<file path="config.mk">
export PLATFORM = ihp-sg13g2
export DESIGN_NAME = mem_load_unit
export DESIGN_NICKNAME = d
export VERILOG_FILES = /design/src/rtl/mem_load_unit.sv
export SDC_FILE = /design/constraint.sdc
export NUM_CORES = 1
export LEC_CHECK = 0
export ABC_AREA = 1
export BUFFER_PORTS_ARGS = -buffer_cell sg13g2_buf_2
export CORE_MARGIN = 20
export CORE_UTILIZATION = 50
export CTS_CLUSTER_DIAMETER = 200
export DETAILED_ROUTE_END_ITERATION = 10
export PLACE_DENSITY = 0.75
export RECOVER_POWER = 50
export SLEW_MARGIN = 40
export SYNTH_ARGS = -nofsm -noshare
export SYNTH_HDL_FRONTEND = slang
export SYNTH_SLANG_ARGS = --single-unit
</file>
<file path="constraint.sdc">
create_clock -name clk -period 3.8 [get_ports clk]
set_input_delay 0 -clock clk [delete_from_list [all_inputs] [get_ports clk]]
set_output_delay 0 -clock clk [all_outputs]
set_load 0.1 [all_outputs]
</file>
<file path="src/rtl/mem_load_unit.sv">
// Sequential load unit: issues one or two aligned RAM reads per request, merges
// word-crossing accesses, extracts and extends the field, returns it on valid/ready.
module mem_load_unit #(
  parameter int WORD_WIDTH       = 32,
  parameter int ADDR_WIDTH       = 32,
  parameter int RAM_LATENCY      = 1,
  parameter int ALLOW_MISALIGNED = 1
) (
  input  logic                  clk,
  input  logic                  rst_n,
  input  logic                  req_valid,
  output logic                  req_ready,
  input  logic [ADDR_WIDTH-1:0] req_addr,
  input  logic [1:0]            req_size,
  input  logic                  req_signed,
  output logic                  ram_rd_en,
  output logic [ADDR_WIDTH-1:0] ram_rd_addr,
  input  logic [WORD_WIDTH-1:0] ram_rd_data,
  output logic                  rsp_valid,
  input  logic                  rsp_ready,
  output logic [WORD_WIDTH-1:0] rsp_data,
  output logic                  rsp_err
);

  localparam int NB = WORD_WIDTH / 8;
  localparam int OW = $clog2(NB);
  localparam int CW = (RAM_LATENCY > 1) ? $clog2(RAM_LATENCY) : 1;

  localparam logic [2:0] IDLE  = 3'd0;
  localparam logic [2:0] RD0   = 3'd1;
  localparam logic [2:0] WAIT0 = 3'd2;
  localparam logic [2:0] RD1   = 3'd3;
  localparam logic [2:0] WAIT1 = 3'd4;
  localparam logic [2:0] RESP  = 3'd5;

  logic [2:0]            state;
  logic [OW-1:0]         off_q;
  logic [1:0]            size_q;
  logic                  sgn_q, span_q, err_q;
  logic [CW-1:0]         lat_cnt;
  logic [WORD_WIDTH-1:0] lo_buf, hi_buf;

  // Request decode: byte span end beyond the word means a second read.
  logic [OW-1:0] req_off;
  logic [OW+1:0] req_end;
  logic          req_span, req_illegal, req_bad;

  always_comb begin
    req_off     = req_addr[OW-1:0];
    req_end     = (OW+2)'(req_off) + ((OW+2)'(1) << req_size);
    req_span    = req_end > (OW+2)'(NB);
    req_illegal = (NB < 8) && (req_size == 2'd3);
    req_bad     = req_illegal || (req_span && (ALLOW_MISALIGNED == 0));
  end

  logic lat_done;
  assign lat_done = (lat_cnt == CW'(RAM_LATENCY - 1));

  always_ff @(posedge clk or negedge rst_n) begin
    if (!rst_n) begin
      state       <= IDLE;
      off_q       <= '0;
      size_q      <= '0;
      sgn_q       <= 1'b0;
      span_q      <= 1'b0;
      err_q       <= 1'b0;
      lat_cnt     <= '0;
      lo_buf      <= '0;
      hi_buf      <= '0;
      ram_rd_addr <= '0;
    end else begin
      case (state)
        IDLE: if (req_valid) begin
          off_q  <= req_off;
          size_q <= req_size;
          sgn_q  <= req_signed;
          span_q <= req_span;
          lo_buf <= '0;
          hi_buf <= '0;
          err_q  <= req_bad;
          if (req_bad) state <= RESP;
          else begin
            ram_rd_addr <= {req_addr[ADDR_WIDTH-1:OW], OW'(0)};
            state       <= RD0;
          end
        end
        RD0: begin
          lat_cnt <= '0;
          state   <= WAIT0;
        end
        WAIT0: if (lat_done) begin
          lo_buf <= ram_rd_data;
          if (span_q) begin
            // aligned address + NB wraps naturally at ADDR_WIDTH
            ram_rd_addr <= ram_rd_addr + ADDR_WIDTH'(NB);
            state       <= RD1;
          end else state <= RESP;
        end else lat_cnt <= lat_cnt + 1'b1;
        RD1: begin
          lat_cnt <= '0;
          state   <= WAIT1;
        end
        WAIT1: if (lat_done) begin
          hi_buf <= ram_rd_data;
          state  <= RESP;
        end else lat_cnt <= lat_cnt + 1'b1;
        RESP: if (rsp_ready) state <= IDLE;
        default: state <= IDLE;
      endcase
    end
  end

  // Field extraction: shift merged pair down, keep nbytes lanes, fill the rest.
  logic [WORD_WIDTH-1:0] merged, ext;
  logic [3:0]            nbytes;
  logic                  sbit;

  always_comb begin
    merged = WORD_WIDTH'({hi_buf, lo_buf} >> {off_q, 3'b000});
    nbytes = 4'd1 << size_q;
    case (size_q)
      2'd0:    sbit = merged[7];
      2'd1:    sbit = merged[15];
      2'd2:    sbit = merged[31];
      default: sbit = merged[WORD_WIDTH-1];
    endcase
    ext = '0;
    for (int b = 0; b < NB; b++)
      ext[8*b +: 8] = (b < int'(nbytes)) ? merged[8*b +: 8] : {8{sbit & sgn_q}};
  end

  assign req_ready = (state == IDLE);
  assign ram_rd_en = (state == RD0) || (state == RD1);
  assign rsp_valid = (state == RESP);
  assign rsp_err   = (state == RESP) && err_q;
  assign rsp_data  = ((state == RESP) && !err_q) ? ext : '0;

endmodule
</file>
<file path="ihp-sg13g2_excerpts/config.mk">
# From ihp-sg13g2/config.mk (excerpt)
# A value set with ?= is a default, which the design's own settings replace.
export DONT_USE_CELLS += \
sg13g2_lgcp_1 \
sg13g2_sighold \
sg13g2_slgcp_1 \
sg13g2_dfrbp_2
export CORE_MARGIN ?= 17.5
export PLACE_DENSITY ?= 0.65
export MIN_ROUTING_LAYER    ?= Metal2
export MAX_ROUTING_LAYER    ?= Metal5
</file>
<file path="ihp-sg13g2_excerpts/tech.lef">
# From ihp-sg13g2/lef/sg13g2_tech.lef (excerpt)
LAYER Metal2
  TYPE ROUTING ;
  DIRECTION VERTICAL ;
  PITCH 0.48 ;
  WIDTH 0.20 ;
END Metal2
LAYER Metal3
  TYPE ROUTING ;
  DIRECTION HORIZONTAL ;
  PITCH 0.42 ;
  WIDTH 0.20 ;
END Metal3
LAYER Metal4
  TYPE ROUTING ;
  DIRECTION VERTICAL ;
  PITCH 0.48 ;
  WIDTH 0.20 ;
END Metal4
LAYER Metal5
  TYPE ROUTING ;
  DIRECTION HORIZONTAL ;
  PITCH 0.42 ;
  WIDTH 0.20 ;
END Metal5
# From ihp-sg13g2/lef/sg13g2_stdcell.lef (excerpt)
SITE CoreSite
  CLASS CORE ;
  SIZE 0.48 BY 3.78 ;
END CoreSite
</file>
<file path="ihp-sg13g2_excerpts/setRC.tcl">
# From ihp-sg13g2/setRC.tcl (excerpt)
# Resistance in kohm and capacitance in pF, per um of wire. Final timing uses extracted values instead.
set_layer_rc -layer Metal2 -resistance 2.53519E-03 -capacitance 1.69121E-04
set_layer_rc -layer Metal3 -resistance 1.54329E-03 -capacitance 1.82832E-04
set_layer_rc -layer Metal4 -resistance 6.31424E-04 -capacitance 1.66454E-04
set_layer_rc -layer Metal5 -resistance 6.84051E-04 -capacitance 8.57431E-05
set_wire_rc -signal -resistance 2.07259E-03 -capacitance 1.73072E-04
set_wire_rc -clock -resistance 2.48603E-03 -capacitance 1.44812E-04
</file>
<file path="ihp-sg13g2_excerpts/cells.lib">
/* Parts of the Liberty data used for synthesis and timing (excerpt, values as in the source). It
   holds, for a selection of cell families, the type with the most instances after synthesis (run
   1). It also covers part of the worst setup path after layout (run 1). Some of that path's arcs
   have their delay table, with only the index points near the path's slews and loads. Further
   tables are examples, with their first few index points only. Everything else is left out. */
/* ihp-sg13g2/lib/sg13g2_stdcell_typ_1p20V_25C.lib */
library (sg13g2_stdcell_typ_1p20V_25C) {
  delay_model : table_lookup;
  capacitive_load_unit (1,pf);
  leakage_power_unit : "1pW";
  time_unit : "1ns";
  voltage_unit : "1V";
  nom_temperature : 25;
  nom_voltage : 1.2;
  operating_conditions (sg13g2_stdcell_typ_1p20V_25C) {
    process : 1;
    temperature : 25;
    voltage : 1.2;
  }
  power_lut_template (POWER_7x7ds1) {
    variable_1 : input_transition_time;
    variable_2 : total_output_net_capacitance;
  }
  lu_table_template (TIMING_DELAY_7x7ds1) {
    variable_1 : input_net_transition;
    variable_2 : total_output_net_capacitance;
  }
  power_lut_template (passive_POWER_7x1ds1) {
    variable_1 : input_transition_time;
  }
  cell (sg13g2_dfrbpq_1) {
    area : 48.9888;
    cell_leakage_power : 510.516;
    pin (Q) {
      direction : "output";
      function : "IQ";
      max_capacitance : 0.3;
      timing () {
        related_pin : "CLK";
        timing_sense : non_unate;
        timing_type : rising_edge;
        cell_rise (TIMING_DELAY_7x7ds1) {
          index_1 ("0.0186, 0.0966");
          index_2 ("0.001, 0.0234");
          values ( \
            "0.156312, 0.221556", \
            "0.193883, 0.259702" \
          );
        }
      }
    }
    pin (CLK) {
      direction : "input";
      capacitance : 0.00276968;
      internal_power () {
        rise_power (passive_POWER_7x1ds1) {
          index_1 ("0.0186, 0.0966, 0.174");
          values ( \
            "0.0110468, 0.0106605, 0.0106869" \
          );
        }
      }
    }
    pin (D) {
      direction : "input";
      capacitance : 0.00141962;
    }
    pin (RESET_B) {
      direction : "input";
      capacitance : 0.00508666;
    }
    ff (IQ,IQN) {
      clear : "RESET_B'";
      clocked_on : "CLK";
      next_state : "D";
    }
  }
  cell (sg13g2_nand2_1) {
    area : 7.2576;
    cell_leakage_power : 81.2456;
    pin (Y) {
      direction : "output";
      function : "!(A*B)";
      max_capacitance : 0.3;
      timing () {
        related_pin : "A";
        timing_sense : negative_unate;
        timing_type : combinational;
        cell_rise (TIMING_DELAY_7x7ds1) {
          index_1 ("0.0186, 0.0966");
          index_2 ("0.001, 0.0234");
          values ( \
            "0.022718, 0.0868603", \
            "0.0437056, 0.129513" \
          );
        }
        cell_fall (TIMING_DELAY_7x7ds1) {
          index_1 ("0.0966, 0.174");
          index_2 ("0.001, 0.0234");
          values ( \
            "0.0529312, 0.165599", \
            "0.0657727, 0.201198" \
          );
        }
      }
    }
    pin (A) {
      direction : "input";
      capacitance : 0.00288593;
    }
    pin (B) {
      direction : "input";
      capacitance : 0.00297812;
    }
  }
  cell (sg13g2_nand4_1) {
    area : 10.8864;
    pin (Y) {
      direction : "output";
      function : "!(A*B*C*D)";
      max_capacitance : 0.3;
      timing () {
        related_pin : "A";
        timing_sense : negative_unate;
        timing_type : combinational;
        cell_fall (TIMING_DELAY_7x7ds1) {
          index_1 ("0.0966, 0.174, 0.3294");
          index_2 ("0.001, 0.0234");
          values ( \
            "0.0832838, 0.269501", \
            "0.101703, 0.302745", \
            "0.128065, 0.362824" \
          );
        }
      }
    }
    pin (A) {
      direction : "input";
      capacitance : 0.00287103;
    }
    pin (B) {
      direction : "input";
      capacitance : 0.00301034;
    }
    pin (C) {
      direction : "input";
      capacitance : 0.00302907;
    }
    pin (D) {
      direction : "input";
      capacitance : 0.00299934;
    }
  }
  cell (sg13g2_nor3_2) {
    area : 16.3296;
    pin (Y) {
      direction : "output";
      function : "!(A+B+C)";
      max_capacitance : 0.6;
      timing () {
        related_pin : "C";
        timing_sense : negative_unate;
        timing_type : combinational;
        cell_rise (TIMING_DELAY_7x7ds1) {
          index_1 ("0.0186, 0.0966, 0.174, 0.3294");
          index_2 ("0.001, 0.0468");
          values ( \
            "0.0462979, 0.253526", \
            "0.0695274, 0.282839", \
            "0.0837911, 0.313448", \
            "0.103388, 0.372808" \
          );
        }
      }
    }
    pin (A) {
      direction : "input";
      capacitance : 0.00575969;
    }
    pin (B) {
      direction : "input";
      capacitance : 0.0057518;
    }
    pin (C) {
      direction : "input";
      capacitance : 0.00557185;
    }
  }
  cell (sg13g2_o21ai_1) {
    area : 9.072;
    cell_leakage_power : 126.64;
    pin (Y) {
      direction : "output";
      function : "!((A1+A2)*B1)";
      max_capacitance : 0.3;
      internal_power () {
        related_pin : "B1";
        rise_power (POWER_7x7ds1) {
          index_1 ("0.0186, 0.0966");
          index_2 ("0.001, 0.0234, 0.039");
          values ( \
            "0.00172614, 0.00224959, 0.00224182", \
            "0.00156982, 0.00200902, 0.00204874" \
          );
        }
      }
    }
    pin (A1) {
      direction : "input";
      capacitance : 0.00337155;
    }
    pin (A2) {
      direction : "input";
      capacitance : 0.0033406;
    }
    pin (B1) {
      direction : "input";
      capacitance : 0.00320963;
    }
  }
}
</file>
[Use of the excerpt's cells after synthesis (run 1)]
Cells by type
  o21ai_1: number 150, area 1360.8 µm²
  nand2_1: number 109, area 791.1 µm²
  dfrbpq_1: number 96, area 4702.9 µm²
  nor3_2: number 6, area 98.0 µm²
  nand4_1: number 3, area 32.7 µm²
  types not in the excerpt (22): number 372, area 3140.2 µm²
  total: number 736, area 10125.7 µm²

[Worst setup path after layout (run 1), arc by arc]
Extracted parasitics: loads include the wires, and delays are computed at the effective capacitance, not at the whole load.
Launch
  path type: register -> register
  clock arrival at the launching flip-flop: 0.2961 ns
Arc by arc
  dfrbpq_1: timing arc CLK->Q, edges rise->rise, wire delay to the input 0.0000 ns, slew at the input 0.0281 ns, output load 0.0165 pF, arc delay 0.2060 ns, output arrival 0.5021 ns
  nand2_2: timing arc B->Y, edges rise->fall, wire delay to the input 0.0003 ns, slew at the input 0.0751 ns, output load 0.0163 pF, arc delay 0.0871 ns, output arrival 0.5895 ns
  nor3_2: timing arc C->Y, edges fall->rise, wire delay to the input 0.0003 ns, slew at the input 0.0666 ns, output load 0.0180 pF, arc delay 0.1388 ns, output arrival 0.7285 ns
  nand4_1: timing arc A->Y, edges rise->fall, wire delay to the input 0.0003 ns, slew at the input 0.1467 ns, output load 0.0154 pF, arc delay 0.2209 ns, output arrival 0.9497 ns
  nor3_2: timing arc C->Y, edges fall->rise, wire delay to the input 0.0003 ns, slew at the input 0.2076 ns, output load 0.0125 pF, arc delay 0.1478 ns, output arrival 1.0978 ns
  nand4_1: timing arc A->Y, edges rise->fall, wire delay to the input 0.0001 ns, slew at the input 0.1337 ns, output load 0.0208 pF, arc delay 0.2632 ns, output arrival 1.3611 ns
  nor3_2: timing arc C->Y, edges fall->rise, wire delay to the input 0.0003 ns, slew at the input 0.2614 ns, output load 0.0187 pF, arc delay 0.1919 ns, output arrival 1.5532 ns
  nand4_1: timing arc A->Y, edges rise->fall, wire delay to the input 0.0002 ns, slew at the input 0.1754 ns, output load 0.0219 pF, arc delay 0.2897 ns, output arrival 1.8432 ns
  nor3_2: timing arc C->Y, edges fall->rise, wire delay to the input 0.0001 ns, slew at the input 0.2784 ns, output load 0.0167 pF, arc delay 0.1850 ns, output arrival 2.0283 ns
  nand3_1: timing arc A->Y, edges rise->fall, wire delay to the input 0.0002 ns, slew at the input 0.1667 ns, output load 0.0238 pF, arc delay 0.2512 ns, output arrival 2.2796 ns
  nor3_2: timing arc C->Y, edges fall->rise, wire delay to the input 0.0004 ns, slew at the input 0.2230 ns, output load 0.0209 pF, arc delay 0.1950 ns, output arrival 2.4749 ns
  nand3_1: timing arc A->Y, edges rise->fall, wire delay to the input 0.0004 ns, slew at the input 0.1829 ns, output load 0.0264 pF, arc delay 0.2741 ns, output arrival 2.7494 ns
  nor3_2: timing arc C->Y, edges fall->rise, wire delay to the input 0.0003 ns, slew at the input 0.2458 ns, output load 0.0137 pF, arc delay 0.1616 ns, output arrival 2.9113 ns
  nand2_1: timing arc A->Y, edges rise->fall, wire delay to the input 0.0001 ns, slew at the input 0.1452 ns, output load 0.0032 pF, arc delay 0.0735 ns, output arrival 2.9849 ns
  nand2_1: timing arc A->Y, edges fall->rise, wire delay to the input 0.0000 ns, slew at the input 0.0524 ns, output load 0.0056 pF, arc delay 0.0469 ns, output arrival 3.0319 ns
  nand3_1: timing arc A->Y, edges rise->fall, wire delay to the input 0.0001 ns, slew at the input 0.0424 ns, output load 0.0053 pF, arc delay 0.0787 ns, output arrival 3.1107 ns
  nand2_1: timing arc A->Y, edges fall->rise, wire delay to the input 0.0001 ns, slew at the input 0.0760 ns, output load 0.0068 pF, arc delay 0.0588 ns, output arrival 3.1695 ns
  nand2_2: timing arc A->Y, edges rise->fall, wire delay to the input 0.0001 ns, slew at the input 0.0466 ns, output load 0.0030 pF, arc delay 0.0400 ns, output arrival 3.2095 ns
At the end point
  data arrival time: 3.2095 ns
  data required time: 3.9841 ns
  slack: 0.7746 ns

==> results of run 1 <==
[state kept, by name, summed over array words and instances (netlist names)]
name	flops
sgn_q	1
off_q	2
ram_rd_addr	30
lo_buf	32
hi_buf	24
size_q	2
err_q	1
state	3
span_q	1
[cell usage in the layout, fill, tap and decap left out, types with 16 or more instances in the layout]
cell type,count
buf_1,115
o21ai_1,150
dfrbpq_1,96
dlygate4sd3_1,71
buf_16,16
a21o_1,24
a21oi_1,61
inv_1,80
nor2_1,51
buf_2,101
nand2_1,109
nand2b_1,36
nand3_1,21
[cell type report]
cell class / instances / area share [%]
tie cells: 2 / 0.1086
flip-flops and latches: 96 / 35.17
repair buffers: 287 / 21.77
multi-input cells: 503 / 33.90
clock buffers: 17 / 5.605
inverters: 83 / 3.447
[layer usage]
layer | vias up | GRT usage [%] | part of all wire, %
Metal1 | 3006 | - | -
Metal2 | 2739 | 27.16 | 53
Metal3 | 231 | 14.52 | 42
Metal4 | 3 | 0.3503 | 5.2
Metal5 | - | 0 | 0.043
[cell families (layout without fill, tap and decap cells)]
family | count (synthesis) | after routing | share of synthesized area [%]
and+or+nand+nor | 241 | 241 | 19.33
buffers and inverters | 136 | 387 | 8.726
muxes | 3 | 3 | 0.5376
AOI/OAI and AO/OA | 250 | 250 | 23.59
DFF | 96 | 96 | 46.45
xor gates and xnor gates | 9 | 9 | 1.290
other | 1 | 2 | 0.07168
[timing repair]
item                                   CTS  global route
endpoints found under the hold margin   99             0
gates resized for setup                  0             0
hold buffers                            71             0
setup buffers                            0             0
[worst max-delay path, stage by stage, from the launching register on]
cell and delay (ps):
dfrbpq_1 210, nand2_2 90, nor3_2 140, nand4_1 220
nor3_2 150, nand4_1 260, nor3_2 190, nand4_1 290
nor3_2 180, nand3_1 250, nor3_2 190, nand3_1 270
nor3_2 160, nand2_1 70, nand2_1 50, nand3_1 80
nand2_1 60, nand2_2 40
[power breakdown]
group,internal (mW),switching [mW]
logic,0.634,1.74
clock network,0.630,0.300
registers,1.97,0.212
total,3.23,2.26
[stage by stage]
step	hold WS [ps]	setup WS (ps)	utilization (%)
final	259.2	774.6	69.15
after global routing	248.7	417.8	69.15
after CTS	239.5	789.7	69.48
after detailed placement	181.5	779.8	59.61
after global placement	180.9	986.2	59.61
after floorplan	97.01	966.2	-
[worst max path at each step]
| stage | slack [ps] | cells past startpoint | to |
|---|---|---|---|
| after CTS | 790 | 17 | ram_rd_addr[31] |
| after detailed placement | 780 | 17 | ram_rd_addr[31] |
| after global routing | 420 | 17 | ram_rd_addr[31] |
| final | 770 | 17 | ram_rd_addr[31] |
| after global placement | 990 | 17 | ram_rd_addr[31] |
| after floorplan | 970 | 18 | ram_rd_addr[31] |
==> flow_metrics.py, run 1 <==
metrics = {
    "status": {
        "outcome": "complete, but fails checks",
        "failed_checks": "max-fanout violations",
    },
    "routing": {
        "drt_iter0_drc": 442,
        "drt-metal2-wl_um": 13470,
        "drcViolationCount": 0,
        "wl_metal4_um": 1319,
        "vias": 5979,
        "first_pass_iters": 5,
        "metal3_length_um": 10580,
        "wire_per_inst_um": 25.69,
        "viasPerCell": 6.052,
        "drtAntennaViolNets": 0,
        "drt_wl_total_um": 25380,
    },
    "critical_path": {
        "r2r_setup_slack_ps": 770,
        "cp_max_fo": 5,
        "r2r-end": "ram_rd_addr[31]",
        "reg2reg_from": "ram_rd_addr[2]",
        "r2r_cells": 17,
        "setup.worst_path.start": "ram_rd_addr[2]",
        "crit_type": "flop to flop",
        "critPathCaptureType": "flop",
        "crit_arrival_ps": 3210,
        "critPathRequiredTime_ps": 3980,
        "start_kind": "flop",
    },
    "synth": {
        "syn_inst": 736,
        "synth_largest_area_cell": "dfrbpq_1",
        "ys_top_cells_by_area": "dfrbpq_1 (46%), o21ai_1 (13%), nand2_1 (7.8%)",
        "synthesis.area_um2": 10130,
        "synth-main-ff-cell": "dfrbpq_1",
        "synth_cell_types": 27,
        "ys_warn_count": 1,
        "synth_seq_cells": 96,
        "synth_most_common_cell": "o21ai_1",
        "synth.yosys.seq_area_share_pct": 46.45,
        "synth_top_area_share_pct": 46.45,
        "syn_avg_cell_area_um2": 13.76,
        "synthTopCellsByCount": "o21ai_1 (150), nand2_1 (109), dfrbpq_1 (96)",
    },
    "floorplanning": {
        "core_um2": 19330,
        "rows": 36,
        "die_w_um": 182.3,
        "io_pins": 139,
        "die_area_um2": 33240,
        "nWellTaps": 0,
        "initial_core_util_pct": 52.37,
        "die-height_um": 182.3,
    },
    "power_and_ir_drop": {
        "vdd.ir_drop.worst_mv": 4.912,
        "finalPower_mw": 5.490,
        "power_density_nw_per_um2": 410.6,
        "p_leak_nw": 469.8,
    },
    "min_path": {
        "hold_depth": 4,
        "worstHoldStart": "ram_rd_data[25]",
        "min_to": "lo_buf[25]",
        "hold_path_class": "input port to flop",
    },
    "place": {
        "hpwl_um": 19380,
        "placed_area_um2": 11530,
        "io_buffers": 136,
        "place_congestion": 0.5467,
        "dp_cells": 900,
    },
    "final_layout": {
        "diodes": 0,
        "multi_input_area_um2": 4532,
        "final_layout_size_suffix_gt1_share_pct": 13.16,
        "postLayoutCellArea_um2": 13370,
        "nets": 1061,
        "seq_area_um2": 4703,
        "stdcell_count": 988,
        "area_delta_synth_final_pct": 32.04,
        "fill_cells": 950,
    },
    "sta": {
        "fin_crit_sh_pct": 79.62,
        "hold_viol_final": 0,
        "fmax_ghz": 0.3305,
        "final.min_clock_period_ps": 3025,
        "tightest_slew_ps": 515.4,
        "grt_setup_unrepaired": "no",
        "fin_worst_skew_ps": 5.300,
        "finalMaxSlewViolations": 0,
        "final-setup-viol-count": 0,
        "slew_headroom_pct": 79.44,
        "fin_setup_tns_ps": 0,
        "drv_fanout": 1,
    },
    "cts": {
        "clkTransAtPathRegs_ps": 30,
        "cts.sinks": 96,
        "clock_path_buffers": 2,
        "cts_tree": "built",
        "numCtsBuffers": 17,
        "clkLatencyLatePin_ps": 300,
        "cts-root-buf": "buf_8",
        "htreeDepth": 4,
    },
    "global_routing": {
        "grt_pass1_wl_um": 39380,
        "gr-total-overflow": 0,
        "grt_max_degree": 17,
        "global_route.usage.total_pct": 10.13,
        "antenna_found_initial": 0,
        "grt_pass1_vias": 5989,
    },
    "flow_run": {
        "cap_viol_max_count": 0,
    },
}
Note: power is estimated with default switching activity, not from simulation.
==> inputs of run 2 (changes only) <==
- PLACE_DENSITY: 0.75 -> 0.78
- clock period: 3.8 -> 2.78 ns (I/O delays scaled with it)
==> run 2 against run 1 <==
The flow still finishes with violations (max-fanout violations). Clock skew rose by 1.9 ps. Wire length is 4.9% higher. Register-to-register slack lost 690 ps. Clock-buffer cell count is 15 higher. Die area unchanged. Non-clock buffer count grew 7. Combinational power grew 37%. Largest cell class unchanged. Sequential share of layout area is 0.39 points lower. Flip-flop and latch count did not move. Worst setup slack worse by 690 ps.
==> flow_metrics.py, run 2 (same netlist as run 1, synthesis figures left out) <==
metrics = {
    "place": {
        "hpwl_um": 19240,
        "io_buffers": 136,
        "dp_slack_ps": 98.43,
        "placed_area_um2": 11500,
        "place_congestion": 0.5609,
    },
    "power_and_ir_drop": {
        "clkPwrFrac_pct": 17.8,
        "p_int_mw": 4.480,
        "pwr-share-comb_pct": 42.9,
        "vdd.ir_drop.worst_mv": 29.01,
        "share_seq_of_total_power_pct": 39.4,
        "p_leak_nw": 463.4,
        "power_density_nw_per_um2": 561.6,
        "p_switching_mw": 3.123,
        "swShare_pct": 41.07,
    },
    "sta": {
        "fmax_ghz": 0.3713,
        "slew_headroom_pct": 80.45,
        "fin_setup_tns_ps": 0,
        "fin_crit_sh_pct": 96.89,
        "drv_fanout": 1,
        "finalMaxSlewViolations": 0,
        "hold_viol_final": 0,
        "final.setup.worst_slack_ps": 86.56,
        "tightest_slew_ps": 490.3,
        "fin_worst_skew_ps": 7.213,
        "final.min_clock_period_ps": 2693,
        "final-setup-viol-count": 0,
    },
    "global_routing": {
        "grt_pass1_vias": 5995,
        "antenna_found_initial": 0,
        "grt_max_degree": 17,
        "global_route.usage.total_pct": 10.36,
        "grt_pass1_wl_um": 40000,
        "gr-total-overflow": 0,
    },
    "critical_path": {
        "path_delay_family": "simple AND/OR/NAND/NOR gates",
        "r2r_cells": 19,
        "crit_path_frequent_cell": "nor3_2",
        "cp_max_fo": 4,
        "cp_slowest_stage_delay_ps": 220,
        "crit_path_top_delay_cell": "nand3_1",
        "critPathRequiredTime_ps": 2960,
        "crit_type": "flop to flop",
        "worst-path-buf-inv": 2,
        "critPathCaptureType": "flop",
        "crit_arrival_ps": 2870,
        "cp.depth": 19,
        "cp_cell_sequence": "nand2_2, nor3_2, nand4_1, buf_2, nor3_2, nand4_1, nor3_2, nand4_1, nor3_2, nand3_1, buf_4, nor3_2, nand3_1, nor3_2, nand2_1, nand2_1, nand3_1, nand2_1, nand2_2",
        "start_kind": "flop",
    },
    "final_layout": {
        "top_register": "lo_buf",
        "reg.largest.list": "lo_buf (32), ram_rd_addr (30), hi_buf (24)",
        "diodes": 0,
        "nets": 1068,
        "postLayoutCellArea_um2": 13540,
        "area_delta_synth_final_pct": 33.72,
        "final_common_cell": "o21ai_1",
        "final_cell_mix": "o21ai_1 (150), buf_1 (134), nand2_1 (109), buf_2 (104), dfrbpq_1 (92)",
        "largest_reg_flops": 32,
        "fill_cells": 933,
        "final_layout_size_suffix_gt1_share_pct": 13.66,
    },
    "floorplanning": {
        "io_pins": 139,
        "die-height_um": 182.3,
        "initial_core_util_pct": 52.37,
        "rows": 36,
        "die_w_um": 182.3,
        "die_area_um2": 33240,
        "core_um2": 19330,
        "nWellTaps": 0,
    },
    "status": {
        "outcome": "complete, but fails checks",
        "failed_checks": "max-fanout violations",
    },
    "routing": {
        "vias": 6243,
        "first_pass_iters": 5,
        "viasPerCell": 6.181,
        "wl_metal4_um": 1685,
        "drtAntennaViolNets": 0,
        "drt-metal2-wl_um": 13870,
        "wire_per_inst_um": 26.36,
        "metal3_length_um": 11060,
        "drt_wl_total_um": 26620,
        "drt_iter0_drc": 473,
        "drcViolationCount": 0,
    },
    "min_path": {
        "hold_path_class": "input port to flop",
        "hold_depth": 4,
    },
    "cts": {
        "clkLatencyLatePin_ps": 300,
        "htreeDepth": 4,
        "clock_path_buffers": 2,
        "clkTransAtPathRegs_ps": 30,
        "cts_tree": "built",
        "cts_resized": 0,
        "cts-root-buf": "buf_8",
        "numCtsBuffers": 17,
        "cts.sinks": 96,
    },
    "flow_run": {
        "cap_viol_max_count": 0,
    },
}
## run 2: cell count changes in the layout (fill, tap and decap cells not counted)
cell,change
buf_4,+1
dlygate4sd3_1,-1
dfrbpq_1,-4
buf_2,+3
dfrbpq_2,+4
buf_1,+19
## run 2: power groups by stage
stage,Combinational [mW],Clock (mW),Sequential [mW]
6_report,3.26,1.35,2.99
5_1_grt,3.51,1.41,3.04
4_1_cts,3.25,1.36,2.99
3_5_place_dp,3.17,0,3.00
3_3_place_gp,3.11,0,2.98
2_1_floorplan,1.79,0,3.59
## run 2: final cells by class
type | count | area (um2) | area share, %
repair buffers | 294 | 2965 | 21.89
inverters | 83 | 460.9 | 3.403
multi-input cells | 503 | 4532 | 33.47
flip-flops and latches | 96 | 4710 | 34.78
clock buffers | 32 | 858.2 | 6.338
tie cells | 2 | 14.52 | 0.1072
## run 2: through the flow
stage                     util, %  hold slack, ps  std cells  power, mW
after floorplan                 -           97.01        737      5.380
after global placement      59.50           180.9        896      6.089
after detailed placement    59.50           187.9        896      6.164
after CTS                   69.85          0.1337        998      7.595
after global routing        70.04           42.57       1010      7.964
final                       70.04           49.86       1010      7.604
## run 2: what timing repair did
action	4_1_cts	5_1_grt
setup endpoints to repair	0	6
hold endpoints to repair	96	0
setup buffers	0	12
hold buffers	70	0
## run 2: layer usage
metal   vias to the layer above  global-route usage, %  share of wire, %
Metal5                        -                      0             0.015
Metal4                        4                 0.2021               6.3
Metal3                      305                  15.08                42
Metal2                     2899                  27.64                52
Metal1                     3035                      -                 -
## run 2: tightest hold or removal path: cells and delay by family
family / cells / cell delay [ps]
AO/OA/AOI/OAI: 3 / 220
buffers and inverters: 1 / 60
## run 2: worst paths after layout
check | startpoint | end | slack [ps]
worst max-delay path | ram_rd_addr[2] | ram_rd_addr[31] | 90
worst min-delay path | req_addr[16] | ram_rd_addr[16] | 50
worst max register to register | ram_rd_addr[2] | ram_rd_addr[31] | 90
worst min register to register | lo_buf[23] | lo_buf[23] | 290
max in group asynchronous | rst_n | lo_buf[12] | 1670
min in group asynchronous | rst_n | ram_rd_addr[31] | 380
==> inputs of run 3 (changes only) <==
- ABC_AREA: 1 -> not set
- BUFFER_PORTS_ARGS: -buffer_cell sg13g2_buf_2 -> not set
- DONT_BUFFER_PORTS: not set -> 1
- PLACE_DENSITY: 0.78 -> 0.7
==> run 3 against run 2 <==
The run still ends with max-fanout violations unresolved. Critical path type is now flop to primary output. Clock power decreased by 5%. Clock-buffer cell count decreased by 15. Critical endpoint is now rsp_data[18]. Highest routed layer is now Metal4. Utilization decreased by 7.6 points. Via count decreased by 16%. Die area increased by 0.25%.
==> flow_metrics.py, run 3 <==
metrics = {
    "cts": {
        "cts-root-buf": "buf_8",
        "cts_tree": "built",
        "cts_resized": 0,
        "numCtsBuffers": 17,
        "cts_setup_buffers": 0,
        "clkTransAtPathRegs_ps": 30,
        "htreeDepth": 4,
        "clkLatencyLatePin_ps": 300,
        "cts.sinks": 96,
        "clock_path_buffers": 2,
        "cts.hold.buffers_added": 71,
    },
    "sta": {
        "final.min_clock_period_ps": 2070,
        "slew_headroom_pct": 65.98,
        "fin_worst_skew_ps": 6.714,
        "fin_crit_sh_pct": 74.44,
        "hold_viol_final": 0,
        "grt_setup_unrepaired": "no",
        "fmax_ghz": 0.4832,
        "finalMaxSlewViolations": 0,
        "final-setup-viol-count": 0,
        "tightest_slew_ps": 853.0,
        "fin_setup_tns_ps": 0,
        "drv_fanout": 1,
        "holdWs_ps": 23.08,
    },
    "synth": {
        "synth_most_common_cell": "dfrbpq_1",
        "synthTopCellsByCount": "dfrbpq_1 (96), inv_1 (78), a22oi_1 (67)",
        "synth_compound_area_share_pct": 17.07,
        "synth-main-ff-cell": "dfrbpq_1",
        "synth_cell_types": 32,
        "synth_largest_area_cell": "dfrbpq_1",
        "synth.yosys.seq_area_share_pct": 46.31,
        "syn_inst": 610,
        "ys_warn_count": 1,
        "synth-simple-area-share_pct": 14.65,
        "syn_avg_cell_area_um2": 16.65,
        "ys_top_cells_by_area": "dfrbpq_1 (46%), mux4_1 (11%), a22oi_1 (7.2%)",
        "synth_comb_area_leader": "compound AO/OA/AOI/OAI gates",
        "synth_top_area_share_pct": 46.31,
        "synth_seq_cells": 96,
        "synth.area.mux_share_pct": 12.83,
        "synth_xor_area_share_pct": 0,
        "synthesis.area_um2": 10160,
    },
    "floorplanning": {
        "core_um2": 19870,
        "rows": 37,
        "io_pins": 139,
        "die-height_um": 182.5,
        "initial_core_util_pct": 51.12,
        "die_w_um": 182.5,
        "nWellTaps": 0,
        "die_area_um2": 33320,
    },
    "critical_path": {
        "r2r-end": "ram_rd_addr[27]",
        "critPathRequiredTime_ps": 2780,
        "cp_max_fo": 8,
        "crit_arrival_ps": 2070,
        "start_kind": "flop",
        "r2r_setup_slack_ps": 780,
        "crit_path_frequent_cell": "buf_1",
        "cp_slowest_stage_delay_ps": 370,
        "critPathCaptureType": "primary output",
        "crit_type": "flop to primary output",
        "crit_path_top_delay_cell": "buf_1",
        "r2r_cells": 5,
        "worst-path-buf-inv": 4,
        "path_delay_family": "buffers and inverters",
        "reg2reg_from": "ram_rd_addr[6]",
        "cp_cell_sequence": "buf_1, buf_1, buf_1, mux4_1, nand2_1, a21oi_1, buf_1",
    },
    "final_layout": {
        "nets": 827,
        "final_layout_size_suffix_gt1_share_pct": 2.653,
        "top_register": "lo_buf",
        "diodes": 0,
        "reg.largest.list": "lo_buf (32), ram_rd_addr (30), hi_buf (24)",
        "area_delta_synth_final_pct": 22.08,
        "final_common_cell": "buf_1",
        "largest_reg_flops": 32,
        "final_cell_mix": "buf_1 (114), dfrbpq_1 (96), inv_1 (78), dlygate4sd3_1 (71), a22oi_1 (67)",
    },
    "routing": {
        "drcViolationCount": 0,
        "drtAntennaViolNets": 0,
        "drt_iter0_drc": 486,
        "wire_per_inst_um": 32.47,
        "wl_metal4_um": 1106,
        "drt_wl_total_um": 24490,
        "viasPerCell": 6.971,
        "drt-metal2-wl_um": 12520,
        "vias": 5256,
        "first_pass_iters": 4,
        "metal3_length_um": 10860,
    },
    "power_and_ir_drop": {
        "share_seq_of_total_power_pct": 47.9,
        "p_leak_nw": 557.8,
        "power_density_nw_per_um2": 618.7,
        "p_int_mw": 4.661,
        "vdd.ir_drop.worst_mv": 5.783,
        "clkPwrFrac_pct": 16.7,
        "pwr-share-comb_pct": 35.4,
        "p_switching_mw": 3.011,
        "swShare_pct": 39.24,
    },
    "place": {
        "place_congestion": 0.5455,
        "io_buffers": 0,
        "hpwl_um": 17310,
    },
    "global_routing": {
        "antenna_found_initial": 0,
        "grt_max_degree": 97,
        "global_route.usage.total_pct": 9.549,
        "grt_pass1_vias": 5128,
        "grt_pass1_wl_um": 36630,
        "gr-total-overflow": 0,
    },
    "min_path": {
        "hold_path_class": "input port to flop",
        "worstHoldStart": "req_valid",
        "min_to": "state[0]",
        "hold_depth": 3,
    },
    "status": {
        "outcome": "complete, but fails checks",
        "failed_checks": "max-fanout violations",
    },
    "flow_run": {
        "cap_viol_max_count": 0,
    },
}
## run 3: cell count changes in the layout (fill, tap and decap cells not counted), moves of 11 or more
cell,previous run,this run
o21ai_1,150,45
buf_2,104,0
nand2_1,109,36
a22oi_1,13,67
nand2b_1,36,6
mux4_1,0,28
nor2_1,51,26
buf_1,134,114
a21o_1,24,5
nor2b_1,1,12
## run 3: logic make-up (layout without fill, tap and decap cells)
family	count (synthesis)	in the layout
AO/OA/AOI/OAI	173	173
AND/OR/NAND/NOR	162	162
buffers and inverters	137	280
flip-flops	96	96
multiplexers	41	41
other	1	2
## run 3: power by group through the flow
stage          Sequential, mW  Combinational, mW  Clock, mW
2_1_floorplan            3.61               2.13          0
3_3_place_gp             3.66               2.52          0
3_5_place_dp             3.69               2.58          0
4_1_cts                  3.69               2.69       1.29
5_1_grt                  3.73               2.93       1.34
6_report                 3.67               2.72       1.28
## run 3: metal layers
layer   share of wire [%]  GRT usage, %  vias to the layer above
Metal5                  0             0                        -
Metal3                 44         14.70                      192
Metal1                  -             -                     2569
Metal2                 51         24.47                     2495
Metal4                4.5        0.1889                        0
## run 3: layout make-up
class | count | area [um2]
Fill cell | 979 | 7470
Sequential cell | 96 | 4703
Multi-Input combinational cell | 376 | 4523
Timing Repair Buffer | 185 | 1987
Clock buffer | 17 | 749.3
Inverter | 78 | 424.6
Tie cell | 2 | 14.52
## run 3: worst max-delay path by stage
stage,startpoint,endpoint,slack [ps],cells past startpoint
floorplan,state[1],span_q,850,6
global placement,ram_rd_addr[10],ram_rd_addr[27],890,5
detailed placement,ram_rd_addr[6],ram_rd_addr[27],830,5
CTS,rst_n,lo_buf[28],190,1
global route,state[0],rsp_data[10],570,8
finish,off_q[1],rsp_data[18],710,7
## run 3: worst reg2reg max path, stage delays in order (launching register included)
cell	delay (ps)
dfrbpq_1	500
nand3_1	390
or4_1	370
nor4_2	290
and4_1	240
a221oi_1	70
## run 3: metrics by stage
stage	cells	power, mW	utilization (%)	instance area (um2)	setup WS [ps]
CTS	736	7.668	61.77	12270	186.8
floorplan	611	5.740	-	10170	850.6
global placement	648	6.181	52.16	10370	887.6
finish	754	7.673	62.41	12400	710.5
global route	754	7.996	62.41	12400	571.8
detailed placement	648	6.262	52.16	10370	834.0
